### config.mk
export PLATFORM = ihp-sg13g2
export DESIGN_NAME = handshake_tx
export DESIGN_NICKNAME = d
export VERILOG_FILES = /design/src/rtl/handshake_tx.sv
export SDC_FILE = /design/constraint.sdc
export NUM_CORES = 1
export LEC_CHECK = 0
export BUFFER_PORTS_ARGS = -buffer_cell sg13g2_buf_4
export CAP_MARGIN = 15
export CORE_MARGIN = 20
export CORE_UTILIZATION = 48
export DETAILED_ROUTE_END_ITERATION = 12
export HOLD_SLACK_MARGIN = 0.1
export PLACE_DENSITY = 0.76
export SLEW_MARGIN = 20
export SYNTH_ARGS = -nofsm -noshare
export SYNTH_HDL_FRONTEND = slang
export SYNTH_SLANG_ARGS = --single-unit
### constraint.sdc
create_clock -name clk -period 0.9 [get_ports clk]
set_input_delay 0.135 -clock clk [delete_from_list [all_inputs] [get_ports clk]]
set_output_delay 0.135 -clock clk [all_outputs]
set_load 0.02 [all_outputs]
### src/rtl/handshake_tx.sv
// Four-phase request/acknowledge transmitter with a synchronized ack input,
// registered payload and a per-phase timeout (TIMEOUT=0 disables it).
module handshake_tx #(
    parameter int WIDTH   = 8,
    parameter int TIMEOUT = 1024
) (
    input  logic             clk,
    input  logic             rst_n,
    input  logic             send,
    input  logic [WIDTH-1:0] data_in,
    input  logic             ack_in,
    output logic             req_out,
    output logic [WIDTH-1:0] data_out,
    output logic             busy,
    output logic             done,
    output logic             err
);

    localparam int TMAX = (TIMEOUT > 0) ? TIMEOUT - 1 : 0;
    localparam int CW   = (TIMEOUT > 2) ? $clog2(TIMEOUT) : 1;

    typedef enum logic [1:0] {IDLE, REQ, REL} state_t;

    state_t        state;
    logic          ack_s1, ack_sync;
    logic [CW-1:0] cnt;
    logic          tmo;

    // ack_in is asynchronous to clk; nothing downstream may look at it raw
    always_ff @(posedge clk or negedge rst_n) begin
        if (!rst_n) begin
            ack_s1   <= 1'b0;
            ack_sync <= 1'b0;
        end else begin
            ack_s1   <= ack_in;
            ack_sync <= ack_s1;
        end
    end

    assign tmo  = (TIMEOUT > 0) && (cnt == CW'(TMAX));
    assign busy = (state != IDLE) || ack_sync;

    always_ff @(posedge clk or negedge rst_n) begin
        if (!rst_n) begin
            state    <= IDLE;
            req_out  <= 1'b0;
            data_out <= '0;
            done     <= 1'b0;
            err      <= 1'b0;
            cnt      <= '0;
        end else begin
            done <= 1'b0;
            err  <= 1'b0;
            if (cnt != '1) cnt <= cnt + 1'b1;
            case (state)
                IDLE: begin
                    if (send && !ack_sync) begin
                        state    <= REQ;
                        req_out  <= 1'b1;
                        data_out <= data_in;
                        cnt      <= '0;
                    end
                end
                REQ: begin
                    // a normal exit takes priority over a coincident timeout
                    if (ack_sync) begin
                        state   <= REL;
                        req_out <= 1'b0;
                        cnt     <= '0;
                    end else if (tmo) begin
                        state   <= IDLE;
                        req_out <= 1'b0;
                        err     <= 1'b1;
                    end
                end
                REL: begin
                    if (!ack_sync) begin
                        state <= IDLE;
                        done  <= 1'b1;
                    end else if (tmo) begin
                        state <= IDLE;
                        err   <= 1'b1;
                    end
                end
                default: begin
                    state   <= IDLE;
                    req_out <= 1'b0;
                end
            endcase
        end
    end

endmodule

# Yosys cells after proc, flatten, opt, wreduce, memory -nomap -nowiden
# Cells that the tools add are included.
[totals] ff_bits=25 out_inout_bits=12 wordCells=42
[op_classes] n_addsub=1 n_eq_ne=6 mux=19 bitwise_logic=1 reduce_logical=7
[op_table] cell="10-bit 2-to-1 mux" n=3
[op_table] cell="10-bit case mux with 2 select lines" n=1
[op_table] cell="10-bit by 1-bit adder with 10-bit output, second input constant" n=1
[op_table] cell="10-bit == test, second input constant" n=1
[op_table] cell="10-bit inequality test, second input constant" n=1
[op_table] cell="1-bit 2-to-1 mux" n=8
[op_table] cell="2-bit 2-to-1 mux" n=4
[op_table] cell="2-bit case mux with 3 select lines" n=1
[op_table] cell="3-bit inequality test, second input constant" n=1
[op_table] cell="1-bit case mux with 3 select lines" n=1
[op_table] cell="3-bit AND reduction" n=1
[op_table] cell="2-bit by 1-bit == test with 1-bit output, second input constant" n=1
[op_table] cell="2-bit == test, second input constant" n=1
[op_table] cell="2-bit logical NOT" n=1
[op_table] cell="2-bit inequality test, second input constant" n=1
[op_table] cell="1-bit case mux with 2 select lines" n=1
[op_table] cell="2-bit AND reduction" n=1
[op_table] cell="2-bit nonzero test" n=1
[op_table] cell="1-bit logical AND" n=1
[op_table] cell="1-bit logical NOT" n=1
[op_table] cell="1-bit logical OR" n=1
[op_table] cell="1-bit NOT" n=1

# Logic depth before layout (Yosys ltp)
# Gate-level depths: netlist of run 1.
[logic_depth] word_depth=4 mapped_depth=5

# Worst setup path after synthesis of run 1
# No wires, ideal clock.
[synth_path] kind="flip-flop to flip-flop" from="register cnt[0]" to="register cnt[6]" arrival_time_ps=778 path_slack_ps=-3 path_stages_with_launch=6 path_buffers=1 synth_period_minus_slack_ps=903 path_cell_list="dfrbpq_1 > and3_1 > buf_2 > nand4_1 > mux2_1 > nor2b_1"
[synth_via] elab_chain_len=4
[synth_lines] element="from (decl)" line="26" source="logic [CW-1:0] cnt;"
[synth_lines] element="from (signal assigned)" line="54" source="if (cnt != '1) cnt <= cnt + 1'b1;"
[synth_lines] element="10-bit by 1-bit adder with 10-bit output or 10-bit inequality test (tied branches)" line="54"
[synth_lines] element="10-bit 2-to-1 mux (*)" line="54"
[synth_lines] element="10-bit 2-to-1 mux (on tied branches)" line="66, 57"
[synth_lines] element="10-bit case mux with 2 select lines (*)" line="55" source="case (state)"
# Every way passes the cells marked *; elsewhere a longest branch is shown, timed or not.
# A chain may end at the register's enable or synchronous reset.

# Worst setup path in the final report of run 1
[layout_path] from="register cnt[0]" to="register cnt[2]"
# Same word-level chain as after synthesis.

==> impl_metrics.py, run 1 <==
metrics = {
    "place": {
        "pre_cts_slack_ns": 0.00608,
        "numPortBuffers": 23,
        "hpwl_mm": 2.68,
        "gp_congestion": 0.483,
    },
    "logic_synthesis": {
        "synthTopCellsByArea": "dfrbpq_1, mux2_1, a21oi_1",
        "ys_ff_latch": 25,
        "yosysTopAreaCell": "dfrbpq_1",
        "avgSynthCellArea_um2": 20.6,
        "netlist_top_cells_count": "dfrbpq_1, a21oi_1, mux2_1",
        "synth_nets": 108,
        "synth_warnings": 1,
        "yosysTopAreaCellShare_pct": 62.0,
        "netlist_instances": 96,
        "synth_seq_area_share_pct": 62.0,
        "synthFlopType": "dfrbpq_1",
        "synth.most_common_cell": "dfrbpq_1",
        "yosysUniqueCellTypes": 25,
        "syn-cell-area_um2": 1970,
    },
    "critical_path": {
        "cp_top_family": "simple AND/OR/NAND/NOR gates",
        "path_class": "register to register",
        "ff2ff_setup_slack_ns": 0.005,
        "crit_required_ns": 0.98,
        "worstSetupStartpointType": "register",
        "path_buf_inv": 0,
        "cp.arrival_ns": 0.97,
        "critPathCaptureType": "register",
        "critPathMaxStageDelay_ns": 0.29,
        "slowest_stage": "or4_1",
        "path_max_fanout": 5,
        "cp_cell_sequence": "nand3_1 -> or4_1 -> o21ai_1 -> nor2b_2",
    },
    "clock_network": {
        "htreeDepth": 2,
        "cts-buffers-inserted": 5,
        "cts_tree": "built",
        "cts_root_buf": "buf_2",
        "clock_latency_ns": 0.19,
        "clock-sinks": 25,
        "clkTransAtPathRegs_ns": 0.07,
        "clockBufferDepth": 2,
    },
    "global_routing": {
        "grt_overflow_total": 0,
        "antenna_found_initial": 0,
        "first_global_vias": 876,
        "grt_max_degree": 9,
        "grt_util_all_layers_pct": 4.59,
        "grt_first_pass_wirelength_mm": 5.52,
    },
    "routing": {
        "wl_per_cell_um": 23.3,
        "ant_nets": 0,
        "wl_mm": 3.48,
        "vias_per_cell": 5.85,
        "vias": 872,
        "drt_iter0_drc": 74,
        "drc_errors": 0,
        "drt-pass1-iter-count": 4,
    },
    "finish": {
        "fin_util_pct": 67.0,
        "multi_input_area_um2": 744,
        "drive_gt1_share_pct": 32.2,
        "layout.nets": 160,
        "fill_cells": 188,
        "num_antenna_cells": 0,
        "regArea_um2": 1230,
        "area_growth_pct": 31.0,
    },
    "timing": {
        "post-route-period-util_pct": 99.4,
        "period_needed_ns": 0.895,
        "relSlewSlack_pct": 93.7,
        "hold_ws_ns": 0.123,
        "skew_ns": 0.00462,
        "timing.setup.tns_ns": 0,
        "tightest_slew_ns": 0.158,
        "drv_slew": 0,
        "setup_viol": 0,
        "hold_violations": 0,
        "worst_slack_ns": 0.00523,
        "drv_fanout": 0,
        "rsz0062_at_grt": "yes",
        "max_freq_ghz": 1.12,
    },
    "die": {
        "ios": 24,
        "die_x_um": 104,
        "start_util_pct": 51.1,
        "die_h_um": 104,
        "die_area_um2": 10800,
        "n_tap_cell": 0,
        "rows": 16,
        "core_area_um2": 3860,
    },
    "pwr": {
        "vdd_drop_max_uv": 11700,
        "p_per_area_nw_per_um2": 1040,
        "leakage_nw": 96.3,
    },
    "outcome": {
        "outcome": "complete, no violations",
    },
    "job": {
        "cap_violations": 0,
    },
    "worst_hold_path": {
        "hold_path_class": "input pin to register",
    },
}
-- report_power, final --
part / internal, W / switching, W
clock: 0.000122 / 0.000224
sequential: 0.00174 / 0.0000784
combinational: 0.000282 / 0.000235
total: 0.00215 / 0.000538
-- layout make-up --
cell class	instances	share of cell area, %
inverter	3	0.632
timing repair buffer	47	20.5
sequential	25	47.7
clock inverter	3	0.632
multi-input combinational	66	28.8
clock buffer	5	1.75
-- what timing repair did --
action,in CTS,in global routing
hold endpoints to repair,1,0
endpoints found under the setup margin,2,22
hold buffers,1,0
pin swaps,1,7
setup buffers,0,3
resized for setup,2,13
-- path summary, 6_finish.rpt --
| check | endpoint | cells past startpoint | from |
|---|---|---|---|
| setup / recovery | cnt[2] | 4 | cnt[0] |
| hold / removal | data_out[3] | 2 | data_in[3] |
| setup reg to reg | cnt[2] | 4 | cnt[0] |
| hold reg to reg | ack_sync | 0 | ack_s1 |
| max in group asynchronous | cnt[1] | 2 | rst_n |
| min in group asynchronous | cnt[8] | 1 | rst_n |
-- flip-flops by register name (all words and copies together), names as in the netlist --
name and count:
cnt 10, data_out 8, state 2, ack_s1 1
ack_sync 1, done 1, err 1, req_out 1
-- worst reg2reg max path: cells and delay by family, from the launching register on --
kind               cells  stage delay, ns
AOI/OAI and AO/OA      1            0.06
and+or+nand+nor        3            0.51
DFF                    1            0.21
-- stage by stage --
step                      power [W]  cell area (um^2)  cells
after global routing        0.00277              2590    149
after detailed placement    0.00235              2440    137
after global placement      0.00233              2440    137
after floorplan             0.00208              1970     96
final                       0.00268              2590    149
after CTS                   0.00269              2530    146
-- logic make-up (layout without fill, tap and decap cells) --
kind of cell	after synthesis	after routing	share of synthesized area, %
muxes	9	9	8.27
AOI/OAI and AO/OA	17	17	8.09
DFF	25	25	62.0
buffers and inverters	5	58	1.75
and+or+nand+nor	38	38	18.4
xor gates and xnor gates	2	2	1.47
-- layout by cell type, fill, tap and decap left out --
cell,instances
buf_4,23
dfrbpq_1,20
buf_1,16
buf_2,12
a21oi_1,10
mux2_1,9
inv_1,6
o21ai_1,6
nand2_1,5
nor3_1,5
dfrbpq_2,5
nor2_1,4
nor2_2,3
nand3_1,3
nand3b_1,3
nand2b_1,2
and4_1,2
nor2b_1,2
a21oi_2,1
or2_1,1
nor4_2,1
nor3_2,1
and3_1,1
nand4_1,1
or2_2,1
xor2_1,1
or4_1,1
nor2b_2,1
xnor2_1,1
and2_1,1
dlygate4sd3_1,1
-- layer usage --
| metal | track usage, % | routed length (um) | vias up | share of wire [%] |
|---|---|---|---|---|
| Metal1 | - | - | 461 | - |
| Metal2 | 13.2 | 2110 | 395 | 61 |
| Metal3 | 6.16 | 1300 | 16 | 37 |
| Metal4 | 0 | 71 | 0 | 2.0 |
| Metal5 | 0 | 0 | - | 0 |
Note: power is estimated with default switching activity, not from simulation.
==> run 2: changes to the inputs <==
--- a/config.mk
+++ b/config.mk
@@ -7,12 +7,13 @@
 export LEC_CHECK = 0
 export BUFFER_PORTS_ARGS = -buffer_cell sg13g2_buf_4
 export CAP_MARGIN = 15
-export CORE_MARGIN = 20
-export CORE_UTILIZATION = 48
+export CORE_AREA = 20 20 83 86
 export DETAILED_ROUTE_END_ITERATION = 12
+export DIE_AREA = 0 0 103 106
 export HOLD_SLACK_MARGIN = 0.1
 export PLACE_DENSITY = 0.76
 export SLEW_MARGIN = 20
 export SYNTH_ARGS = -nofsm -noshare
 export SYNTH_HDL_FRONTEND = slang
 export SYNTH_SLANG_ARGS = --single-unit
+export TNS_END_PERCENT = 5
==> constraint.sdc (replaced) <==
create_clock -name clk -period 1 [get_ports clk]
set_input_delay 0.15 -clock clk [delete_from_list [all_inputs] [get_ports clk]]
set_output_delay 0.15 -clock clk [all_outputs]
set_load 0.02 [all_outputs]
==> run 2 against run 1 <==
Flip-flop and latch count unchanged. Count of clock-buffer cells in the layout is the same. Sequential share of layout area up 2.3 points. Setup slack improved by 0.065 ns. Critical path depth unchanged. Clock skew fell by 0.00089 ns. Final cell count down 8.7%. Total power is 11% lower. Critical endpoint unchanged.
==> impl_metrics.py, run 2 (synthesis gave the netlist of run 1 again) <==
metrics = {
    "place": {
        "hpwl_mm": 2.61,
        "numPortBuffers": 23,
        "gp_congestion": 0.500,
        "placed_area_um2": 2370,
    },
    "timing": {
        "skew_ns": 0.00373,
        "timing.setup.tns_ns": 0,
        "drv_fanout": 0,
        "hold_violations": 0,
        "max_freq_ghz": 1.07,
        "rsz0062_at_grt": "no",
        "relSlewSlack_pct": 91.0,
        "post-route-period-util_pct": 93.0,
        "drv_slew": 0,
        "tightest_slew_ns": 0.227,
        "setup_viol": 0,
        "hold_ws_ns": 0.126,
        "period_needed_ns": 0.930,
    },
    "pwr": {
        "vdd_drop_max_uv": 4840,
        "p_per_area_nw_per_um2": 973,
        "power.total_w": 0.00239,
        "leakage_nw": 98.4,
    },
    "global_routing": {
        "antenna_found_initial": 0,
        "grt_first_pass_wirelength_mm": 5.46,
        "first_global_vias": 856,
        "grt_max_degree": 9,
        "grt_util_all_layers_pct": 4.67,
        "grt_overflow_total": 0,
    },
    "die": {
        "die_h_um": 106,
        "start_util_pct": 52.3,
        "die_x_um": 103,
        "rows": 16,
        "n_tap_cell": 0,
        "ios": 24,
        "core_area_um2": 3770,
        "die_area_um2": 10900,
    },
    "finish": {
        "most-common-layout-cells": "dfrbpq_1, buf_4, a21oi_1, mux2_1, buf_2",
        "drive_gt1_share_pct": 27.9,
        "fin_util_pct": 65.0,
        "largest_register_ffs": 10,
        "final_area_um2": 2450,
        "num_antenna_cells": 0,
        "regMostFlops": "cnt",
        "area_growth_pct": 24.4,
        "layout.nets": 147,
        "reg_top3": "cnt: 10 flops, data_out: 8 flops, state: 2 flops",
    },
    "routing": {
        "wl_mm": 3.29,
        "wl_metal4_um": 68,
        "drt_iter0_drc": 74,
        "vias": 803,
        "ant_nets": 0,
        "vias_per_cell": 5.90,
        "drc_errors": 0,
        "drt-pass1-iter-count": 4,
        "wl_per_cell_um": 24.2,
        "wl_metal2_mm": 1.85,
        "wl_metal3_mm": 1.38,
    },
    "critical_path": {
        "path_max_fanout": 5,
        "path_class": "register to register",
        "worstSetupStartpointType": "register",
        "ff2ff_setup_slack_ns": 0.07,
        "crit_required_ns": 1.09,
        "worstReg2RegStart": "cnt[5]",
        "r2r_end": "cnt[2]",
        "reg2reg_depth": 4,
        "critPathCaptureType": "register",
        "cp.arrival_ns": 1.02,
    },
    "clock_network": {
        "htreeDepth": 2,
        "cts_root_buf": "buf_2",
        "clock-sinks": 25,
        "cts-buffers-inserted": 5,
        "clkTransAtPathRegs_ns": 0.07,
        "cts_setup_buffers": 0,
        "clockBufferDepth": 2,
        "cts_tree": "built",
        "clock_latency_ns": 0.20,
    },
    "worst_hold_path": {
        "hold_path_class": "input pin to asynchronous set/reset pin",
    },
    "outcome": {
        "outcome": "complete, no violations",
    },
    "job": {
        "cap_violations": 0,
    },
}
-- run 2: layer usage --
layer | global-route usage [%] | vias up | share of wire, %
Metal3 | 6.48 | 16 | 42
Metal1 | - | 435 | -
Metal5 | 0 | - | 0
Metal2 | 13.2 | 352 | 56
Metal4 | 0 | 0 | 2.1
-- run 2: repair_timing --
action / CTS / global route
hold endpoints to repair: 1 / 0
gates resized for setup: 0 / 4
endpoints found under the setup margin: 0 / 7
hold buffers: 1 / 0
-- run 2: layout make-up --
| class | count | area [um^2] |
|---|---|---|
| Inverter | 3 | 16.3 |
| Fill cell | 185 | 1320 |
| Sequential cell | 25 | 1230 |
| Clock buffer | 5 | 45.4 |
| Clock inverter | 3 | 16.3 |
| Timing Repair Buffer | 34 | 430 |
| Multi-Input combinational cell | 66 | 719 |
-- run 2: how the worst max path moves through the flow --
stage,depth (start not counted),start,to
5_1_grt,4,cnt[3],cnt[2]
3_3_place_gp,4,cnt[0],cnt[2]
3_5_place_dp,4,cnt[0],cnt[2]
4_1_cts,4,cnt[0],cnt[2]
2_1_floorplan,5,cnt[0],cnt[6]
6_report,4,cnt[5],cnt[2]
-- run 2: stage by stage --
| stage | std cells | worst slack (ns) |
|---|---|---|
| finish | 136 | 0.0697 |
| global route | 136 | 0.00757 |
| CTS | 136 | 0.0314 |
| detailed placement | 127 | 0.0575 |
| global placement | 127 | 0.105 |
| floorplan | 96 | 0.0966 |
-- run 2: worst max-delay path: stages, from the launching register on --
cell and delay [ns]:
dfrbpq_1 0.24, nand3_1 0.11, or4_1 0.28, o21ai_1 0.07
nor2b_2 0.12
-- run 2: where the power goes --
group          switching (W)  internal (W)  total, W
combinational       0.000183      0.000235  0.000418
sequential         0.0000859       0.00157   0.00165
clock               0.000208      0.000110  0.000318
==> run 3: changes to the inputs <==
--- a/config.mk
+++ b/config.mk
@@ -7,9 +7,9 @@
 export LEC_CHECK = 0
 export BUFFER_PORTS_ARGS = -buffer_cell sg13g2_buf_4
 export CAP_MARGIN = 15
-export CORE_AREA = 20 20 83 86
+export CORE_AREA = 35 35 98 101
 export DETAILED_ROUTE_END_ITERATION = 12
-export DIE_AREA = 0 0 103 106
+export DIE_AREA = 0 0 133 136
 export HOLD_SLACK_MARGIN = 0.1
 export PLACE_DENSITY = 0.76
 export SLEW_MARGIN = 20
==> run 3 against run 2 <==
Final area is 0.15% higher. Critical path type unchanged. Sequential share of layout area hardly changed. Largest power group unchanged. First-iteration DRC count is 62% lower. Core utilization is 0.40 points lower.
==> impl_metrics.py, run 3 (synthesis gave the netlist of run 1 again) <==
metrics = {
    "place": {
        "numPortBuffers": 23,
        "hpwl_mm": 3.08,
        "gp_congestion": 0.465,
        "pre_cts_slack_ns": 0.0502,
        "place_inst": 127,
    },
    "finish": {
        "regMostFlops": "cnt",
        "final_common_cell": "buf_4",
        "layout.nets": 147,
        "fill_cells": 187,
        "reg_top3": "cnt: 10 flops, data_out: 8 flops, state: 2 flops",
        "drive_gt1_share_pct": 27.2,
        "area_growth_pct": 24.5,
        "largest_register_ffs": 10,
        "num_antenna_cells": 0,
        "most-common-layout-cells": "buf_4, dfrbpq_1, a21oi_1, mux2_1, buf_1",
        "stdcell_count": 136,
    },
    "pwr": {
        "power.total_w": 0.00238,
        "vdd_drop_max_uv": 11100,
        "p_per_area_nw_per_um2": 970,
        "leakage_nw": 99.7,
    },
    "timing": {
        "tightest_slew_ns": 0.232,
        "setup_viol": 0,
        "period_needed_ns": 0.956,
        "relSlewSlack_pct": 90.7,
        "rsz0062_at_grt": "no",
        "worst_slack_ns": 0.0441,
        "drv_fanout": 0,
        "timing.setup.tns_ns": 0,
        "drv_slew": 0,
        "hold_violations": 0,
        "max_freq_ghz": 1.05,
        "skew_ns": 0.00712,
        "post-route-period-util_pct": 95.6,
    },
    "routing": {
        "wl_metal3_mm": 1.48,
        "drt-pass1-iter-count": 4,
        "wl_metal2_mm": 2.24,
        "topRoutingLayerUsed": "Metal4",
        "wl_metal4_um": 63,
        "wl_mm": 3.78,
        "drt_iter0_drc": 28,
        "vias": 827,
        "vias_per_cell": 6.08,
        "wl_per_cell_um": 27.8,
        "drc_errors": 0,
        "ant_nets": 0,
    },
    "worst_hold_path": {
        "hold_path_class": "input pin to register",
    },
    "die": {
        "die_area_um2": 18100,
        "n_tap_cell": 0,
        "die_h_um": 136,
        "die_x_um": 133,
        "ios": 24,
        "rows": 16,
        "start_util_pct": 51.9,
        "core_area_um2": 3800,
    },
    "global_routing": {
        "grt_util_all_layers_pct": 2.91,
        "first_global_vias": 868,
        "antenna_found_initial": 0,
        "grt_overflow_total": 0,
        "grt_max_degree": 9,
        "grt_first_pass_wirelength_mm": 5.72,
    },
    "critical_path": {
        "path_max_fanout": 5,
        "critPathCaptureType": "register",
        "cp.arrival_ns": 1.04,
        "crit_required_ns": 1.09,
        "path_class": "register to register",
        "worstSetupStartpointType": "register",
    },
    "clock_network": {
        "cts_setup_buffers": 0,
        "clkTransAtPathRegs_ns": 0.08,
        "clock-sinks": 25,
        "clock_latency_ns": 0.20,
        "clockBufferDepth": 2,
        "cts_root_buf": "buf_2",
        "htreeDepth": 2,
        "cts-buffers-inserted": 5,
        "cts_tree": "built",
    },
    "outcome": {
        "outcome": "complete, no violations",
    },
    "job": {
        "cap_violations": 0,
    },
}
run 3: cell types whose count changed in the layout (fill, tap and decap cells not counted):
cell,change
buf_1,+2
buf_2,-3
buf_4,+1
dfrbpq_1,-1
dfrbpq_2,+1
run 3: through the flow:
| step | area (um^2) | hold WS, ns | utilization, % |
|---|---|---|---|
| after floorplan | 1970 | 0.182 | - |
| after global placement | 2370 | 0.185 | 62.4 |
| after detailed placement | 2370 | 0.187 | 62.4 |
| after CTS | 2450 | 0.127 | 64.4 |
| after global routing | 2460 | 0.112 | 64.6 |
| final | 2460 | 0.133 | 64.6 |
run 3: critical path: stages, from the launching register on:
cell and delay (ns):
dfrbpq_1 0.23, nand2_1 0.14, or4_1 0.29, o21ai_1 0.06, nor2b_2 0.12
run 3: path summary, 6_finish.rpt:
kind | start | endpoint | slack [ns] | cells after the start
min in group asynchronous | rst_n | data_out[1] | 0.15 | 1
max in group asynchronous | rst_n | cnt[5] | 0.55 | 2
worst min-delay path | data_in[1] | data_out[1] | 0.13 | 2
worst max-delay path | cnt[8] | cnt[2] | 0.04 | 4
worst max register to register | cnt[8] | cnt[2] | 0.04 | 4
worst min register to register | ack_s1 | ack_sync | 0.21 | 0
run 3: what timing repair did:
action	4_1_cts	5_1_grt
setup endpoints to repair	0	6
hold buffers	1	0
gates resized for setup	0	4
hold endpoints to repair	1	0
run 3: layer usage:
metal   vias to the layer above  GRT usage [%]
Metal4                        0              0
Metal5                        -              0
Metal1                      436              -
Metal3                       15           4.36
Metal2                      376           7.68
run 3: final cells by class:
type                            count  area [um^2]  share of cell area, %
Sequential cell                    25         1230                   50.0
Inverter                            3         16.3                  0.664
Timing Repair Buffer               34          432                   17.6
Clock buffer                        5         45.4                   1.85
Clock inverter                      3         16.3                  0.664
Multi-Input combinational cell     66          719                   29.2
run 3: power breakdown:
part / total (W) / internal (W) / switching (W)
Combinational: 0.000413 / 0.000234 / 0.000179
Sequential: 0.00166 / 0.00156 / 0.0000927
Clock: 0.000317 / 0.000110 / 0.000207
Total: 0.00238 / 0.00191 / 0.000479
